--- config.mk ---
export PLATFORM = ihp-sg13g2
export DESIGN_NAME = instruction_fetch_mem_flat
export DESIGN_NICKNAME = d
export VERILOG_FILES = /design/src/rtl/instruction_fetch_mem_if.sv /design/src/rtl/instruction_fetch_mem.sv /design/src/flat_wrapper.sv
export SDC_FILE = /design/constraint.sdc
export NUM_CORES = 2
export LEC_CHECK = 0
export BUFFER_PORTS_ARGS = -buffer_cell sg13g2_buf_1
export CORE_ASPECT_RATIO = 0.6
export CORE_UTILIZATION = 57
export CTS_CLUSTER_DIAMETER = 60
export DETAILED_ROUTE_END_ITERATION = 16
export PLACE_DENSITY = 0.79
export SYNTH_ARGS = -nofsm -noshare
export SYNTH_HDL_FRONTEND = slang
export SYNTH_SLANG_ARGS = --single-unit
--- constraint.sdc ---
create_clock -name clk -period 1.3 [get_ports clk]
set_input_delay 0.26 -clock clk [delete_from_list [all_inputs] [get_ports clk]]
set_output_delay 0.26 -clock clk [all_outputs]
set_load 0.05 [all_outputs]
--- src/rtl/instruction_fetch_mem_if.sv ---
// Bus bundle for instruction_fetch_mem: load port, fetch control and fetched-pair outputs.
// The fault signal exists only when IMEM_FAULT_EN is defined.
interface instruction_fetch_mem_if #(
    parameter int Num_of_bits      = 16,
    parameter int pc_width         = 32,
    parameter int Num_of_registers = 5
);
    logic                        load_en;
    logic [Num_of_registers-1:0] load_addr;
    logic [Num_of_bits-1:0]      load_data;
    logic                        fetch_req;
    logic                        stall;
    logic                        flush;
    logic [pc_width-1:0]         pc;
    logic [Num_of_bits-1:0]      instruction;
    logic [Num_of_bits-1:0]      immediate;
    logic                        fetch_valid;
    logic [15:0]                 fetch_count;
`ifdef IMEM_FAULT_EN
    logic                        fault;
`endif

    modport master (
        output load_en, load_addr, load_data, fetch_req, stall, flush, pc,
        input  instruction, immediate, fetch_valid, fetch_count
`ifdef IMEM_FAULT_EN
        , input fault
`endif
    );

    modport slave (
        input  load_en, load_addr, load_data, fetch_req, stall, flush, pc,
        output instruction, immediate, fetch_valid, fetch_count
`ifdef IMEM_FAULT_EN
        , output fault
`endif
    );
endinterface

--- src/rtl/instruction_fetch_mem.sv ---
// Loadable instruction memory returning a registered {mem[pc], mem[pc+1]} pair per accepted fetch.
// Define IMEM_FAULT_EN to add out-of-range detection and the fault output.
module instruction_fetch_mem #(
    parameter int                     Num_of_bits      = 16,
    parameter int                     pc_width         = 32,
    parameter int                     Num_of_registers = 5,
    parameter logic [Num_of_bits-1:0] NOP_WORD         = {Num_of_bits{1'b0}}
) (
    input  logic                    clk,
    input  logic                    rst,
    instruction_fetch_mem_if.slave  bus
);
    localparam int AW    = Num_of_registers;
    localparam int DEPTH = 2 ** Num_of_registers;
`ifdef IMEM_FAULT_EN
    localparam logic [pc_width-1:0] LAST_IDX = pc_width'(DEPTH - 1);
`endif

    logic [Num_of_bits-1:0] mem_q [DEPTH];
    logic [Num_of_bits-1:0] mem_d [DEPTH];
    logic [Num_of_bits-1:0] instruction_q, instruction_d;
    logic [Num_of_bits-1:0] immediate_q, immediate_d;
    logic                   fetch_valid_q, fetch_valid_d;
    logic [15:0]            fetch_count_q, fetch_count_d;
    logic [AW-1:0]          rd0_s, rd1_s;
    logic [Num_of_bits-1:0] rd0_data_s, rd1_data_s;
`ifdef IMEM_FAULT_EN
    logic                   fault_q, fault_d;
    logic                   out_of_range_s;
`endif

    // Read addresses wrap inside the memory; a same-cycle load to either address is forwarded.
    always_comb begin
        rd0_s = bus.pc[AW-1:0];
        rd1_s = rd0_s + AW'(1'b1);
        if (bus.load_en && (bus.load_addr == rd0_s)) begin
            rd0_data_s = bus.load_data;
        end else begin
            rd0_data_s = mem_q[rd0_s];
        end
        if (bus.load_en && (bus.load_addr == rd1_s)) begin
            rd1_data_s = bus.load_data;
        end else begin
            rd1_data_s = mem_q[rd1_s];
        end
    end

    // Memory write port; loads proceed independently of stall and flush.
    always_comb begin
        mem_d = mem_q;
        if (bus.load_en) begin
            mem_d[bus.load_addr] = bus.load_data;
        end else begin
            mem_d = mem_q;
        end
    end

`ifdef IMEM_FAULT_EN
    // pc >= DEPTH-1 means pc or pc+1 lies outside the array.
    always_comb begin
        out_of_range_s = (bus.pc >= LAST_IDX);
    end
`endif

    // Output next-state: flush beats stall, stall beats a fetch request.
    always_comb begin
        instruction_d = instruction_q;
        immediate_d   = immediate_q;
        fetch_valid_d = fetch_valid_q;
        fetch_count_d = fetch_count_q;
`ifdef IMEM_FAULT_EN
        fault_d       = fault_q;
`endif
        if (bus.flush) begin
            instruction_d = NOP_WORD;
            immediate_d   = NOP_WORD;
            fetch_valid_d = 1'b0;
`ifdef IMEM_FAULT_EN
            fault_d       = 1'b0;
`endif
        end else if (bus.stall) begin
            fetch_valid_d = fetch_valid_q;
        end else if (bus.fetch_req) begin
            fetch_valid_d = 1'b1;
            fetch_count_d = fetch_count_q + 16'd1;
`ifdef IMEM_FAULT_EN
            fault_d = out_of_range_s;
            if (out_of_range_s) begin
                instruction_d = NOP_WORD;
                immediate_d   = NOP_WORD;
            end else begin
                instruction_d = rd0_data_s;
                immediate_d   = rd1_data_s;
            end
`else
            instruction_d = rd0_data_s;
            immediate_d   = rd1_data_s;
`endif
        end else begin
            fetch_valid_d = 1'b0;
        end
    end

    // State registers; reset also clears every memory word and blocks that cycle's load.
    always_ff @(posedge clk) begin
        if (rst) begin
            mem_q         <= '{default: NOP_WORD};
            instruction_q <= NOP_WORD;
            immediate_q   <= NOP_WORD;
            fetch_valid_q <= 1'b0;
            fetch_count_q <= 16'd0;
`ifdef IMEM_FAULT_EN
            fault_q       <= 1'b0;
`endif
        end else begin
            mem_q         <= mem_d;
            instruction_q <= instruction_d;
            immediate_q   <= immediate_d;
            fetch_valid_q <= fetch_valid_d;
            fetch_count_q <= fetch_count_d;
`ifdef IMEM_FAULT_EN
            fault_q       <= fault_d;
`endif
        end
    end

    assign bus.instruction = instruction_q;
    assign bus.immediate   = immediate_q;
    assign bus.fetch_valid = fetch_valid_q;
    assign bus.fetch_count = fetch_count_q;
`ifdef IMEM_FAULT_EN
    assign bus.fault       = fault_q;
`endif
endmodule

--- src/flat_wrapper.sv ---
// flat-port wrapper written by rule: the top's interface ports become plain ports
module instruction_fetch_mem_flat 
#(
    parameter int                     Num_of_bits      = 16,
    parameter int                     pc_width         = 32,
    parameter int                     Num_of_registers = 5,
    parameter logic [Num_of_bits-1:0] NOP_WORD         = {Num_of_bits{1'b0}}
)
  (clk, rst, bus_load_en, bus_load_addr, bus_load_data, bus_fetch_req, bus_stall, bus_flush, bus_pc, bus_instruction, bus_immediate, bus_fetch_valid, bus_fetch_count);
  instruction_fetch_mem_if #(.Num_of_bits(Num_of_bits), .pc_width(pc_width), .Num_of_registers(Num_of_registers)) bus_i ();
  input  logic clk;
  input  logic rst;
  input wire logic [$bits(bus_i.load_en)-1:0] bus_load_en;
  input wire logic [$bits(bus_i.load_addr)-1:0] bus_load_addr;
  input wire logic [$bits(bus_i.load_data)-1:0] bus_load_data;
  input wire logic [$bits(bus_i.fetch_req)-1:0] bus_fetch_req;
  input wire logic [$bits(bus_i.stall)-1:0] bus_stall;
  input wire logic [$bits(bus_i.flush)-1:0] bus_flush;
  input wire logic [$bits(bus_i.pc)-1:0] bus_pc;
  output wire logic [$bits(bus_i.instruction)-1:0] bus_instruction;
  output wire logic [$bits(bus_i.immediate)-1:0] bus_immediate;
  output wire logic [$bits(bus_i.fetch_valid)-1:0] bus_fetch_valid;
  output wire logic [$bits(bus_i.fetch_count)-1:0] bus_fetch_count;
  assign bus_i.load_en = bus_load_en;
  assign bus_i.load_addr = bus_load_addr;
  assign bus_i.load_data = bus_load_data;
  assign bus_i.fetch_req = bus_fetch_req;
  assign bus_i.stall = bus_stall;
  assign bus_i.flush = bus_flush;
  assign bus_i.pc = bus_pc;
  assign bus_instruction = bus_i.instruction;
  assign bus_immediate = bus_i.immediate;
  assign bus_fetch_valid = bus_i.fetch_valid;
  assign bus_fetch_count = bus_i.fetch_count;
  instruction_fetch_mem #(.Num_of_bits(Num_of_bits), .pc_width(pc_width), .Num_of_registers(Num_of_registers), .NOP_WORD(NOP_WORD)) u_core (.clk(clk), .rst(rst), .bus(bus_i));
endmodule
==> impl_metrics.sql <==
INSERT INTO impl_metrics (metric_group, metric, value, unit) VALUES
('status', 'status', 'finished, violations left', ''),
('status', 'failed_checks', 'max-fanout violations, negative setup slack', ''),
('drt', 'detail_route.wirelength.metal2', '71800', 'µm'),
('worst_hold_path', 'worst_hold_path_type', 'in2reg', ''),
('drt', 'detail_route.vias_per_cell', '6.71', ''),
('clock_network', 'insertion_delay_of_the_later_clocked_pin_in_the_worst_skew_pair', '0.34', 'ns'),
('sta', 'final.setup.tns', '-1.15', 'ns'),
('drt', 'final_antenna_net_count', '0', ''),
('sta', 'rsz0062_at_grt', 'true', ''),
('clock_network', 'cts_tree', 'done', ''),
('power', 'power', '43.8', 'mW'),
('sta', 'period_share', '105', '%'),
('grt', 'residual_overflow_from_global_routing', '0', ''),
('cells_and_area', 'filler_cell_count', '4498', ''),
('job', 'cap_violations', '0', ''),
('cells_and_area', 'layout-drive-gt1-share', '13.3', '%'),
('critical_path', 'timing.critical_path.from_type', 'input pin', ''),
('drt', 'avgRoutedWirePerCell', '38.3', 'µm'),
('synthesis', 'ffs_latches_synth', '561', ''),
('clock_network', 'clk_pin_slew_worst_paths', '0.02', 'ns'),
('synthesis', 'synth_area_leaders', 'dfrbpq_1, mux4_1, nand2_1', ''),
('drt', 'drt_initial_violations', '2881', ''),
('synthesis', 'synth_comb_area_leader', 'simple AND/OR/NAND/NOR gates', ''),
('drt', 'post-route-drc-count', '0', ''),
('cells_and_area', 'layout.core_utilization', '71.5', '%'),
('synthesis', 'synth.mux.area_fraction', '16.5', '%'),
('cells_and_area', 'syn2layout_area_growth', '23.0', '%'),
('clock_network', 'htree_num_levels', '4', ''),
('floorplanning', 'start_util', '58.1', '%'),
('placed_design', 'routabilityCongestion', '0.567', ''),
('critical_path', 'timing.critical_path.max_delay_family', 'buffers and inverters', ''),
('critical_path', 'reg2regPathDepth', '7', ''),
('sta', 'drv_fanout', '1', ''),
('floorplanning', 'dieHeight', '289', 'µm'),
('clock_network', 'clock_sink_count', '561', ''),
('power', 'leakage', '2440', 'nW'),
('placed_design', 'place_worst_setup_slack', '-0.710', 'ns'),
('critical_path', 'critPathMaxStageDelay', '0.21', 'ns'),
('grt', 'grt_start_max_net_pins', '17', ''),
('cells_and_area', 'post-route-cell-area', '0.0754', 'mm²'),
('sta', 'final_critical_path_setup_slack', '-0.0662', 'ns'),
('critical_path', 'worstSetupPathType', 'in2reg', ''),
('sta', 'final_setup_violation_count', '43', ''),
('grt', 'wire_length_of_the_first_global_routing_pass', '250000', 'µm'),
('clock_network', 'clock_tree.root_cell', 'buf_16', ''),
('grt', 'grt_pass1_vias', '30000', ''),
('power', 'power_density', '581', 'mW/mm²'),
('synthesis', 'synthesized_area_fraction_occupied_by_ao_oa_aoi_and_oai_cells', '11.5', '%'),
('critical_path', 'crit_required', '1.50', 'ns'),
('synthesis', 'cell_area_after_technology_mapping', '0.0613', 'mm²'),
('critical_path', 'setup.reg_to_reg.worst_slack', '0', 'ns'),
('critical_path', 'setup.worst_path.end_class', 'flop', ''),
('critical_path', 'cp.buffers_inverters', '4', ''),
('critical_path', 'worstPathCellList', 'buf_1 -> buf_1 -> nor2b_1 -> nand2_1 -> buf_4 -> nor2_1 -> buf_4 -> nand2_1 -> a21oi_1', ''),
('critical_path', 'worstSetupPathDepth', '9', ''),
('drt', 'metal3RoutedLength', '88900', 'µm'),
('sta', 'finalHoldViolations', '0', ''),
('placed_design', 'standard_cell_area_after_detailed_placement', '0.0702', 'mm²'),
('critical_path', 'cp_max_fo', '8', ''),
('drt', 'dr_wl_metal4', '12700', 'µm'),
('cells_and_area', 'layout_commonest_cell', 'nand2_1', ''),
('floorplanning', 'floorplan.die.width', '458', 'µm'),
('drt', 'vias', '30900', ''),
('synthesis', 'syn_area_per_cell', '17.7', 'µm²'),
('floorplanning', 'std_cell_rows', '66', ''),
('synthesis', 'synth_area_leader_cell', 'dfrbpq_1', ''),
('floorplanning', 'coreArea', '0.106', 'mm²'),
('synthesis', 'seq_area_frac_synth', '44.8', '%'),
('sta', 'slew_headroom', '83.1', '%'),
('cells_and_area', 'n_antenna_cell', '0', ''),
('sta', 'finalWorstPathRequiredPeriod', '1.37', 'ns');
[where the power goes]
part           switching (mW)  internal [mW]  total (mW)
clock network            5.76           10.8        16.6
logic                    1.83           1.74        3.57
registers              0.0802           23.6        23.6
total                    7.67           36.1        43.8
[area by class of cell]
class | instances | area [µm²] | share of cell area [%]
sequential | 561 | 27500 | 36.5
multi-input combinational | 2469 | 28400 | 37.7
clock buffer | 97 | 4400 | 5.84
inverter | 27 | 151 | 0.200
clock inverter | 3 | 23.6 | 0.0313
timing repair buffer | 884 | 10900 | 14.4
tie | 561 | 4070 | 5.40
[what timing repair did]
| action | CTS | global route |
|---|---|---|
| hold buffers | 0 | 0 |
| pin swaps | 19 | 27 |
| endpoints found under the setup margin | 42 | 127 |
| setup buffers | 9 | 11 |
| resized for setup | 60 | 48 |
[state kept, by name, indices dropped and copies added (netlist names)]
signal and cells:
u_core.bus.instruction 16, u_core.bus.fetch_valid 1, u_core.bus.immediate 16, u_core.mem_q 512, u_core.bus.fetch_count 16
[kinds of logic after synthesis]
kind of cell | count (synthesis)
AO/OA/AOI/OAI | 744
buffers and inverters | 435
flip-flops | 561
multiplexers | 302
XOR/XNOR | 27
AND/OR/NAND/NOR | 1396
other | 1
[path summary, 6_finish.rpt]
path / startpoint / end
min: bus_stall / u_core.bus.fetch_valid
max: bus_load_addr[3] / u_core.mem_q[284]
min reg2reg: u_core.bus.fetch_valid / u_core.bus.fetch_valid
max reg2reg: u_core.mem_q[59] / u_core.bus.immediate[11]
[tightest hold or removal path, delay by kind of cell]
| family | cells | cell delay, ns |
|---|---|---|
| buf+inv | 1 | 0.08 |
| compound gates | 1 | 0.05 |
| simple gates | 1 | 0.05 |
[per-stage QoR]
stage / std cells / hold WS (ns)
floorplan: 4026 / 0.277
global placement: 4478 / 0.280
detailed placement: 4485 / 0.290
CTS: 4593 / 0.0728
global route: 4602 / 0.0934
finish: 4602 / 0.148
[synthesized netlist by cell type]
cell type,number
nand2b_1,35
a21o_1,9
nand3b_1,3
nand2_2,2
a21oi_1,574
nor3_2,1
and2_1,38
xor2_1,9
nor4_1,4
buf_8,70
nand4_1,15
nand2_1,1081
inv_1,25
nand3_1,36
or3_1,5
or4_1,2
buf_16,11
dfrbpq_1,561
o21ai_1,74
buf_4,89
and2_2,1
buf_2,105
nor4_2,1
or2_1,34
and3_1,3
nor2_2,5
nor2b_1,26
nor2_1,78
nor2b_2,1
xnor2_1,18
a22oi_1,53
tiehi,1
buf_1,133
mux4_1,233
nor3_1,21
inv_2,2
mux2_1,69
a221oi_1,34
and4_1,4
[routing by layer]
| layer | track usage, % | part of all wire [%] | vias up |
|---|---|---|---|
| Metal4 | 0.774 | 7.2 | 141 |
| Metal2 | 34.0 | 41 | 14500 |
| Metal5 | 0.610 | 1.6 | - |
| Metal3 | 31.2 | 50 | 1898 |
| Metal1 | - | - | 14300 |
Power figures use the tool's default switching activity.
